`src/rtl/max7219_spi_tx.sv`:
```
// rtl/max7219_spi_tx.sv - MAX7219 daisy-chain frame serializer (MSB first, LOAD pulse after last bit)
module max7219_spi_tx #(
  parameter int DIVIDER = 22,
  parameter int CHAIN   = 1,
  parameter int CS_HOLD = 2
) (
  input  logic                  clk_i,
  input  logic                  rst_i,
  input  logic [16*CHAIN-1:0]   cmd_data_i,
  input  logic                  cmd_valid_i,
  output logic                  cmd_ready_o,
  output logic                  busy_o,
  output logic                  done_o,
  output logic                  mosi_o,
  output logic                  sclk_o,
  output logic                  sel_o
);
  localparam int N     = 16 * CHAIN;
  localparam int BIT_W = $clog2(N + 1);
  localparam int DIV_W = (DIVIDER > 0) ? $clog2(DIVIDER + 1) : 1;
  localparam int GAP_W = (CS_HOLD > 1) ? $clog2(CS_HOLD) : 1;
  localparam logic [DIV_W-1:0] DIV_RELOAD = DIV_W'(DIVIDER);
  localparam logic [BIT_W-1:0] LAST_BIT   = BIT_W'(N - 1);
  localparam logic [GAP_W-1:0] LAST_GAP   = GAP_W'(CS_HOLD - 1);

  typedef enum logic [1:0] {S_IDLE, S_SHIFT, S_LATCH, S_GAP} state_e;

  state_e             state_q, state_d;
  logic [N-1:0]       sr_q, sr_d;
  logic [BIT_W-1:0]   bit_q, bit_d;
  logic [DIV_W-1:0]   div_q, div_d;
  logic [GAP_W-1:0]   gap_q, gap_d;
  logic               sel_q, sel_d;
  logic               sclk_q, sclk_d;
  logic               mosi_q, mosi_d;
  logic               done_q, done_d;
  logic               tick;

  assign tick = (state_q != S_IDLE) && (div_q == '0);

  always_comb begin
    state_d = state_q;
    sr_d    = sr_q;
    bit_d   = bit_q;
    div_d   = div_q;
    gap_d   = gap_q;
    sel_d   = sel_q;
    sclk_d  = sclk_q;
    mosi_d  = mosi_q;
    done_d  = 1'b0;

    if (state_q != S_IDLE) begin
      div_d = tick ? DIV_RELOAD : div_q - 1'b1;
    end

    case (state_q)
      S_IDLE: begin
        if (cmd_valid_i) begin
          sr_d    = cmd_data_i;
          mosi_d  = cmd_data_i[N-1];
          sel_d   = 1'b0;
          sclk_d  = 1'b0;
          bit_d   = '0;
          div_d   = DIV_RELOAD;
          state_d = S_SHIFT;
        end
      end
      S_SHIFT: begin
        if (tick) begin
          if (!sclk_q) begin
            sclk_d = 1'b1;
          end else begin
            // Data only moves on falling edges so the slave sees it stable on every rise.
            sclk_d = 1'b0;
            if (bit_q == LAST_BIT) begin
              mosi_d  = 1'b0;
              state_d = S_LATCH;
            end else begin
              sr_d   = sr_q << 1;
              mosi_d = sr_d[N-1];
              bit_d  = bit_q + 1'b1;
            end
          end
        end
      end
      S_LATCH: begin
        if (tick) begin
          sel_d   = 1'b1;
          gap_d   = '0;
          state_d = S_GAP;
        end
      end
      S_GAP: begin
        if (tick) begin
          if (gap_q == LAST_GAP) begin
            done_d  = 1'b1;
            state_d = S_IDLE;
          end else begin
            gap_d = gap_q + 1'b1;
          end
        end
      end
      default: begin
        sel_d   = 1'b1;
        sclk_d  = 1'b0;
        mosi_d  = 1'b0;
        state_d = S_IDLE;
      end
    endcase
  end

  always_ff @(posedge clk_i) begin
    if (rst_i) begin
      state_q <= S_IDLE;
      sr_q    <= '0;
      bit_q   <= '0;
      div_q   <= DIV_RELOAD;
      gap_q   <= '0;
      sel_q   <= 1'b1;
      sclk_q  <= 1'b0;
      mosi_q  <= 1'b0;
      done_q  <= 1'b0;
    end else begin
      state_q <= state_d;
      sr_q    <= sr_d;
      bit_q   <= bit_d;
      div_q   <= div_d;
      gap_q   <= gap_d;
      sel_q   <= sel_d;
      sclk_q  <= sclk_d;
      mosi_q  <= mosi_d;
      done_q  <= done_d;
    end
  end

  assign cmd_ready_o = (state_q == S_IDLE);
  assign busy_o      = (state_q != S_IDLE);
  assign done_o      = done_q;
  assign mosi_o      = mosi_q;
  assign sclk_o      = sclk_q;
  assign sel_o       = sel_q;
endmodule
```
`config.mk`:
```
export PLATFORM = asap7
export DESIGN_NAME = max7219_spi_tx
export DESIGN_NICKNAME = d
export VERILOG_FILES = /design/src/rtl/max7219_spi_tx.sv
export SDC_FILE = /design/constraint.sdc
export NUM_CORES = 1
export LEC_CHECK = 0
export ABC_AREA = 1
export BUFFER_PORTS_ARGS = -buffer_cell BUFx2_ASAP7_75t_R
export CAP_MARGIN = 0
export CORE_ASPECT_RATIO = 0.9
export CORE_MARGIN = 1
export CORE_UTILIZATION = 60
export CORNER = BC
export CTS_CLUSTER_SIZE = 24
export DETAILED_ROUTE_END_ITERATION = 10
export PLACE_DENSITY = 0.93
export SKIP_CTS_REPAIR_TIMING = 1
export SLEW_MARGIN = 0
export SYNTH_ARGS = -nofsm -noshare
export SYNTH_HDL_FRONTEND = slang
export SYNTH_SLANG_ARGS = --single-unit
```
`constraint.sdc`:
```
# times in ps, capacitances in fF
create_clock -name clk_i -period 260 [get_ports clk_i]
set_input_delay 13 -clock clk_i [delete_from_list [all_inputs] [get_ports clk_i]]
set_output_delay 13 -clock clk_i [all_outputs]
set_load 0.5 [all_outputs]
```
; Word-level counts from Yosys, hierarchy flattened
; Cells that the tools add are included.
; W data, S select, Z words.
[op_classes]
n_addsub = 3
n_eq_ne = 12
n_mux = 38
bitwise_logic = 2
reduce_logical = 14
[op_table]
columns = cell, count
row1 = $mux W15, 4
row2 = $mux W5, 8
row3 = $pmux W15 S2, 1
row4 = $ne A2 B2 Y1 const B, 8
row5 = $mux W2, 7
row6 = $mux W1, 12
row7 = $pmux W5 S2, 1
row8 = $reduce_and A3 Y1, 3
row9 = $pmux W1 S2, 4
row10 = $pmux W2 S4, 1
row11 = $reduce_bool A2 Y1, 4
row12 = $reduce_and A7 Y1, 1
row13 = $add A5 B1 Y5 const B, 1
row14 = $eq A5 B4 Y1 const B, 1
row15 = $logic_not A5 Y1, 1
row16 = $reduce_and A5 Y1, 1
row17 = $sub A5 B1 Y5 const B, 1
row18 = $eq A2 B2 Y1 const B, 2
row19 = $reduce_and A4 Y1, 1
row20 = $reduce_or A3 Y1, 1
row21 = $eq A2 B1 Y1 const B, 1
row22 = $logic_not A2 Y1, 1
row23 = $not A1 Y1, 2
row24 = $add A1 B1 Y1 const B, 1
row25 = $logic_and A1 B1 Y1, 1
[word_totals]
register_bits = 32
out_inout_bits = 6
word_cells = 78

; Depth between registers and ports, before layout
; Gate-level depths: netlist (run 1).
[depth]
ltp_word = 6
depth_mapped = 9
mapped_depth_nobuf = 8

; Least setup slack after synthesis (run 1)
; No wires, ideal clock.
[synth_path]
kind = register to register
from = register state_q[1]
to = register bit_q[0]
setup_ps = 13.9
arrival_ps = 173.6
setup_slack_ps = 72.5
path_stages_with_launch = 8
path_buffers = 1
synth_period_minus_slack_ps = 187.5
cell_sequence = DFFHQNx1 -> INVx1 -> NOR2x1 -> AOI21x1 -> NAND3x1 -> BUFx6f -> OAI21x1 -> AOI21x1
[synth_between]
elab_chain_cells = 4
word_cells_on_any_way = 11
[synth_rtl]
columns = item, line_no
row1 = start: declaration, 28  ; state_e state_q, state_d;
row2 = start signal: assignment, 124  ; state_q <= state_d;
row3 = $reduce_bool A2 Y1, 39  ; assign tick = (state_q != S_IDLE) && (div_q == '0);
row4 = $logic_and A1 B1 Y1, 39
row5 = $ne A2 B2 Y1 (no source line), n/a
row6 = $reduce_and A5 Y1 (no source line), n/a
row7 = end signal: assignment, 126  ; bit_q <= bit_d;
row8 = end: declaration, 30  ; logic [BIT_W-1:0] bit_q, bit_d;
; Several ways; a longest one is shown, not always the timed one.
; A chain may end at the register's enable or synchronous reset.

; Worst setup path after layout (run 1)
[layout_path]
from = register state_q[1]
to = register mosi_q, in the netlist mosi_o
[layout_between]
elab_chain_cells = 4
word_cells_on_any_way = 10
[layout_rtl]
columns = item, line_no
row1 = $reduce_bool A2 Y1, 39
row2 = $logic_and A1 B1 Y1, 39
row3 = $ne A2 B2 Y1 (no source line), n/a
row4 = $reduce_and A4 Y1 (no source line), n/a
row5 = end signal: assignment, 131  ; mosi_q <= mosi_d;
row6 = end: declaration, 35  ; logic mosi_q, mosi_d;
; Several ways; a longest one is shown, not always the timed one.

==> reports/qor.csv, run 1 <==
metric;value;unit
m3_usage;16.1;%
syn_inst;246;
yosys-top-cells-area;DFFHQNx1 30%, NAND3x1 12%, AOI21x1 9.7%;
die_x;9.60;um
setup_violations;0;
cts_tree;built;
globalplace.congestion;0.503;
ios;25;
cts_buffer_depth;2;
fp.dieH;8.84;um
diodes;0;
grt_pass1_wl;881;um
wl_m4;58;um
power_density;15200;nW/um^2
fin_crit_sh;86.1;%
placed_cells;312;
area_growth_syn_to_layout;8.45;%
wl;513;um
vdd_drop_max;0.00410;V
dieArea;84.9;um^2
drv_slew;0;
ys_types;30;
ys_seq_area_share;29.9;%
wl_m2;194;um
worstSetupStartpointType;register;
viasPerCell;6.60;
end_kind;register;
timing.final.ws_setup;36.1;ps
drive_gt1_share;20.8;%
synth_top_area_share;29.9;%
drtIter0Drc;40;
tns;0;ps
tightest_slew;130;ps
dpl_worst_slack;36.7;ps
grt_max_degree;29;
slew_headroom;59.2;%
final_nets;288;
core_area;51.0;um^2
status;complete, no violations;
syn_area;31.2;um^2
cts.clk_slew.worst_paths;22;ps
cts-htree-levels;2;
port_buffers;24;
grt_pass1_vias;2001;
worstSetupPathType;register to register;
drtAntennaViolNets;0;
p_leak;19.7;nW
cp.arrival;254;ps
busiest_layer;M2;
first_pass_iters;3;
worstPathCellList;INVx1, NOR2x1, AOI21x1, NAND3x1, BUFx3, AO21x1, NOR2x1;
skew;2.60;ps
min_period;224;ps
cts-root-buf;BUFx2;
fp-row-count;25;
dp_hpwl;365;um
m2_usage;18.4;%
dr_total_vias;2105;
n_fill_cell;251;
clk_latency;37;ps
synth_fp_nets;265;
cp_slowest_cell;DFFHQNx1;
syn-mean-instance-area;0.127;um^2
final_cell_count_no_fill;319;
drc;0;
final-hold-violation-count;0;
cap_violations;0;
rsz0062_at_grt;no;
hold_path.class;input port to register;
grt_usage;8.16;%
critPathRequiredTime;290;ps
grtUsagem4;2.83;%
start_util;61.2;%
cp_max_fo;22;
fmax;4470;MHz
ys_ff_latch;32;
cts_buffers;5;
critPathMostFrequentCell;NOR2x1;
wl_per_cell;1.61;um
ys_warn_count;1;
numClockSinks;32;
overflow;0;
synth_area_leader_cell;DFFHQNx1;
m3_length;244;um
crit_path_max_incr_delay;60;ps
-- critical path: cells and delay by family, from the launching register on --
kind            cells  cell delay [ps]
simple gates        3               42
compound gates      2               48
flops               1               60
buf+inv             2               59
-- registers in the layout, summed over array words and instances (netlist names) --
name and count:
bit_q 5, sr_q 15, mosi_o 1, div_q 5, gap_q 1, done_o 1
sel_o 1, state_q 2, sclk_o 1
-- per-layer routing --
layer	up-vias	share of wire, %
M1	851	-
M2	1116	38
M3	120	48
M4	18	11
M5	0	2.9
M6	0	0
M7	-	0
-- through the flow --
stage | cell area, um^2 | hold WS, ps | utilization (%) | power [W]
final | 33.9 | 2.91 | 66.4 | 0.000516
after global routing | 33.9 | 2.81 | 66.4 | 0.000531
after CTS | 33.9 | 2.77 | 66.4 | 0.000517
after detailed placement | 33.3 | 35.4 | 65.2 | 0.000416
after global placement | 33.3 | 35.0 | 65.2 | 0.000414
after floorplan | 31.2 | 25.7 | - | 0.000411
-- kinds of logic after synthesis --
logic type	Yosys count	share of synthesized area, %
xor gates and xnor gates	1	0.514
AOI/OAI and AO/OA	73	25.8
DFF	32	29.9
and+or+nand+nor	85	32.2
buffers and inverters	55	11.6
-- synthesized netlist by cell type, drive strengths merged --
master / n
INV: 39
DFFHQN: 32
AOI21: 26
NAND3: 25
OAI21: 25
NOR2: 19
AND3: 16
AO21: 16
BUF: 16
NAND2: 13
AND2: 5
OA21: 4
NOR3: 3
OR4: 2
AND5: 1
AO22: 1
AOI211: 1
OR3: 1
XOR2: 1
-- layout by cell type, fill, tap and decap left out --
master    instances
INVx1            37
DFFHQNx1         32
BUFx2            29
AOI21x1          26
OAI21x1          25
NAND3x1          23
NOR2x1           18
AND3x1           16
AO21x1           16
NAND2x1          12
BUFx3             8
AND2x2            5
OA21x2            4
NOR3x1            2
NAND3x2           2
OR4x1             2
BUFx4f            2
NAND2x2           1
INVx4             1
NOR2x2            1
NOR3x2            1
INVx2             1
AND5x1            1
XOR2x2            1
OR3x1             1
AOI211x1          1
AO22x1            1
-- final cells by class --
type | count | area, um^2 | share of cell area, %
Multi-Input combinational cell | 159 | 18.3 | 53.9
Timing Repair Buffer | 32 | 2.45 | 7.23
Tap cell | 50 | 1.46 | 4.30
Clock buffer | 7 | 0.598 | 1.76
Inverter | 39 | 1.76 | 5.21
Sequential cell | 32 | 9.33 | 27.6
-- path summary, 6_finish.rpt --
kind                            slack (ps)  endpoint  depth (start not counted)           start
worst max-delay path                    36    mosi_o                          7      state_q[1]
worst min-delay path                     3    mosi_o                          5  cmd_data_i[15]
worst max register to register          36    mosi_o                          7      state_q[1]
worst min register to register          36     sel_o                          1           sel_o
-- where the power goes --
part	total, W	switching [W]	internal (W)
clock network	0.000107	0.0000627	0.0000444
logic	0.000182	0.000117	0.0000653
registers	0.000227	0.0000134	0.000213
Power figures use the tool's default switching activity.
==> inputs of run 2 (changes only) <==
clock period = 274 ps   (was 260 ps; I/O delays follow)
==> run 2 against run 1 <==
Effect of this change: combinational power down 5%; worst setup slack better by 18 ps; non-clock buffer count unchanged; maximum frequency up 2.0%; cell count up 0.31%; largest cell class unchanged.
==> reports/qor.csv, run 2 (synthesized netlist as in run 1, its figures left out) <==
metric;value;unit;change
min_period;219;ps;-4.50 ps
start_util;61.2;%;unchanged
status;complete, no violations;;
final_common_cell;INVx1;;
final-hold-violation-count;0;;unchanged
drv_slew;0;;unchanged
overflow;0;;unchanged
viasPerCell;6.71;;+1.6%
final_cell_area;33.9;um^2;about the same
fin_crit_sh;80.1;%;-6.0 points
fmax;4560;MHz;+2.0%
worstSetupPathType;register to register;;
diodes;0;;unchanged
area_growth_syn_to_layout;8.54;%;about the same
top_layer_used;M5;;
wl_m2;193;um;-0.52%
fp.dieH;8.84;um;unchanged
final_nets;288;;unchanged
skew;2.53;ps;-0.0694 ps
vdd_drop_max;0.00307;V;-25%
grt_max_degree;29;;unchanged
largest_reg_flops;15;;unchanged
m3_length;249;um;+2.0%
tightest_slew;125;ps;-5.50 ps
globalplace.congestion;0.528;;+4.8%
final_core_util;66.4;%;about the same
first_pass_iters;2;;-1
cap_violations;0;;unchanged
cp.arrival;244;ps;-9 ps
grt_pass1_wl;882;um;+0.11%
drive_gt1_share;21.1;%;+0.29 points
cp_max_fo;22;;unchanged
placed_cell_area;33.3;um^2;unchanged
port_buffers;24;;unchanged
wl_per_cell;1.62;um;+0.46%
finalPower;0.000489;W;-5.2%
drtIter0Drc;28;;-30%
setup_violations;0;;unchanged
cts_buffers;5;;unchanged
cts_buffer_depth;2;;unchanged
fp-row-count;25;;unchanged
end_kind;register;;
grt_pass1_vias;2051;;+2.5%
reg_top3;sr_q (15), bit_q (5), div_q (5);;
die_x;9.60;um;unchanged
core_area;51.0;um^2;unchanged
dp_hpwl;371;um;+1.6%
cts.clk_slew.worst_paths;22;ps;about the same
numClockSinks;32;;unchanged
dieArea;84.9;um^2;unchanged
power_density;14400;nW/um^2;-5.3%
rsz0062_at_grt;no;;
cts-htree-levels;2;;unchanged
drtAntennaViolNets;0;;unchanged
slew_headroom;61.0;%;+1.7 points
critPathRequiredTime;299;ps;+9 ps
p_leak;19.7;nW;unchanged
drc;0;;unchanged
hold_path.class;input port to register;;
cts_tree;built;;
grt_usage;8.29;%;+0.13 points
tns;0;ps;unchanged
dr_total_vias;2146;;+1.9%
worstSetupStartpointType;register;;
clk_latency;37;ps;about the same
mostFrequentLayoutCells;37 x INVx1, 32 x DFFHQNx1, 31 x BUFx2;;
top_register;sr_q;;
wl_m4;59;um;+1.7%
wl;517;um;+0.78%
cts-root-buf;BUFx2;;
ios;25;;unchanged
==> run 2: cell types whose count changed in the layout (fill, tap and decap cells not counted) <==
cell,previous run,this run
BUFx2,29,31
BUFx4f,2,1
==> run 2: metrics by stage <==
| step | worst slack (ps) | cells | hold slack, ps |
|---|---|---|---|
| 2_1_floorplan | 86.5 | 246 | 26.4 |
| 6_report | 54.5 | 320 | 4.36 |
| 4_1_cts | 56.4 | 320 | 3.58 |
| 5_1_grt | 47.3 | 320 | 3.85 |
| 3_3_place_gp | 58.8 | 312 | 35.0 |
| 3_5_place_dp | 54.9 | 312 | 35.4 |
==> run 2: worst max-delay path, stage by stage, from the launching register on <==
cell,delay (ps)
DFFHQNx1,61
INVx1,24
NOR2x1,26
AOI21x1,17
NAND3x1,12
BUFx3,38
OAI21x1,14
AOI21x1,10
==> run 2: cell type report <==
cell class                      count  area, um^2
Inverter                           39        1.76
Timing Repair Buffer               32        2.45
Fill cell                         263        17.1
Multi-Input combinational cell    159        18.3
Sequential cell                    32        9.33
Tap cell                           50        1.46
Clock buffer                        8       0.627
==> run 2: routing by layer <==
metal  vias up  global-route usage, %
M6           0                      0
M5           0                   3.01
M7           -                      0
M4          15                   2.73
M2        1158                   19.2
M1         852                      -
M3         121                   15.6
==> run 2: final timing paths <==
kind             startpoint  slack (ps)       to  depth (start not counted)
max              state_q[1]          55  sr_q[2]                          7
min reg2reg           sel_o          36    sel_o                          1
max reg2reg      state_q[1]          55  sr_q[2]                          7
min          cmd_data_i[15]           4   mosi_o                          5
==> run 2: where the power goes <==
part	switching [W]	total, W	internal (W)
clock network	0.0000593	0.000102	0.0000425
registers	0.0000127	0.000215	0.000203
logic	0.000110	0.000172	0.0000618
==> inputs of run 3 (changes only) <==
CORE_UTILIZATION = 59   (was 60)
PLACE_DENSITY = 0.91   (was 0.93)
clock period = 210 ps   (was 274 ps; I/O delays follow)
==> run 3 against run 2 <==
Effect of this change: register-to-register slack worse by 49 ps; critical path depth did not move; flip-flop and latch count is the same; combinational power up 34%; sequential power increased by 30%; largest cell class unchanged; highest routed layer unchanged.
==> reports/qor.csv, run 3 (synthesized netlist as in run 1, its figures left out) <==
metric;value;unit;change
status;complete, no violations;;
fp-row-count;25;;unchanged
dieArea;86.1;um^2;+1.3%
largest_reg_flops;15;;unchanged
power_density;18800;nW/um^2;+30%
regArea;9.33;um^2;unchanged
cts-htree-levels;2;;unchanged
drtAntennaViolNets;0;;unchanged
hold_path.class;input port to register;;
area_growth_syn_to_layout;9.85;%;
drv_slew;0;;unchanged
fp.dieH;8.90;um;+0.66%
end_kind;register;;
overflow;0;;unchanged
slew_headroom;78.5;%;+18 points
dpl_worst_slack;17.2;ps;-37.7 ps
skew;2.93;ps;+0.394 ps
rsz0062_at_grt;no;;
n_fill_cell;275;;+4.6%
cts-root-buf;BUFx2;;
grt_max_degree;23;;-21%
cp.arrival;229;ps;-16 ps
drive_gt1_share;22.0;%;+0.87 points
core_area;51.4;um^2;+0.71%
timing.final.ws_setup;6.00;ps;-48.5 ps
setup_violations;0;;unchanged
tightest_slew;68.9;ps;-56.0 ps
cts_tree;built;;
fin_crit_sh;97.1;%;+17 points
final_common_cell;INVx1;;
grt_pass1_wl;908;um;+2.9%
mostFrequentLayoutCells;37 x INVx1, 33 x BUFx2, 32 x DFFHQNx1;;
grt_usage;8.53;%;+0.24 points
grt_pass1_vias;2046;;-0.24%
diodes;0;;unchanged
critPathRequiredTime;235;ps;-64 ps
drc;0;;unchanged
dr_total_vias;2128;;-0.84%
final_nets;291;;+1.0%
worstSetupStartpointType;register;;
reg_top3;sr_q (15), bit_q (5), div_q (5);;
p_leak;20.2;nW;+2.4%
start_util;60.8;%;-0.43 points
die_x;9.67;um;+0.68%
cts_buffer_depth;2;;unchanged
numClockSinks;32;;unchanged
viasPerCell;6.59;;-1.8%
first_pass_iters;3;;+1
globalplace.congestion;0.526;;-0.38%
port_buffers;24;;unchanged
fmax;4900;MHz;+7.6%
wl;526;um;+1.7%
final-hold-violation-count;0;;unchanged
dp_hpwl;379;um;+2.2%
drtIter0Drc;43;;+54%
top_register;sr_q;;
vdd_drop_max;0.00421;V;+37%
cts_buffers;5;;unchanged
min_period;204;ps;-15.5 ps
cts.clk_slew.worst_paths;21;ps;about the same
wl_per_cell;1.63;um;+0.80%
cp_max_fo;21;;-4.5%
worstSetupPathType;register to register;;
ios;25;;unchanged
multiInputGateArea;18.3;um^2;unchanged
clk_latency;38;ps;about the same
cap_violations;0;;unchanged
tns;0;ps;unchanged
## run 3: cell count changes in the layout (fill, tap and decap cells not counted)
cell    change
BUFx6f      +3
BUFx2       +2
BUFx3       -2
## run 3: worst paths after layout
kind	start	to	slack [ps]	depth (start not counted)
setup / recovery	state_q[1]	sr_q[4]	6	7
hold / removal	cmd_data_i[0]	sr_q[0]	4	4
setup reg to reg	state_q[1]	sr_q[4]	6	7
hold reg to reg	sel_o	sel_o	35	1
## run 3: power by group
| group | internal (W) | total [W] | switching (W) |
|---|---|---|---|
| combinational | 0.0000844 | 0.000231 | 0.000147 |
| clock | 0.0000554 | 0.000133 | 0.0000775 |
| sequential | 0.000264 | 0.000280 | 0.0000152 |
| total | 0.000404 | 0.000644 | 0.000239 |
## run 3: stage by stage
stage / total power [W] / hold slack, ps / instance area [um^2] / std cells / utilization, %
final: 0.000644 / 3.79 / 34.3 / 323 / 66.8
after global placement: 0.000516 / 35.0 / 33.5 / 313 / 65.2
after detailed placement: 0.000519 / 35.2 / 33.5 / 313 / 65.2
after CTS: 0.000645 / -4.47 / 34.2 / 321 / 66.5
after floorplan: 0.000509 / 23.2 / 31.2 / 246 / -
after global routing: 0.000664 / 2.43 / 34.3 / 323 / 66.8
## run 3: critical path, cell delays in order, from the launching register on
cell	delay, ps
DFFHQNx1	51
BUFx3	31
NAND3x1	20
NAND2x1	13
NOR3x2	11
BUFx6f	22
NAND3x1	13
AOI21x1	11
## run 3: metal layers
metal	routed length (um)	vias up	share of wire (%)	global-route usage [%]
M1	-	858	-	-
M4	51	17	9.7	2.66
M5	14	0	2.7	3.19
M6	0	0	0	0
M3	255	121	48	15.7
M2	205	1132	39	20.1
M7	0	-	0	0
## run 3: area by class of cell
class | count | area share [%]
Sequential cell | 32 | 27.2
Clock buffer | 8 | 1.83
Inverter | 39 | 5.14
Timing Repair Buffer | 35 | 8.33
Tap cell | 50 | 4.25
Multi-Input combinational cell | 159 | 53.3
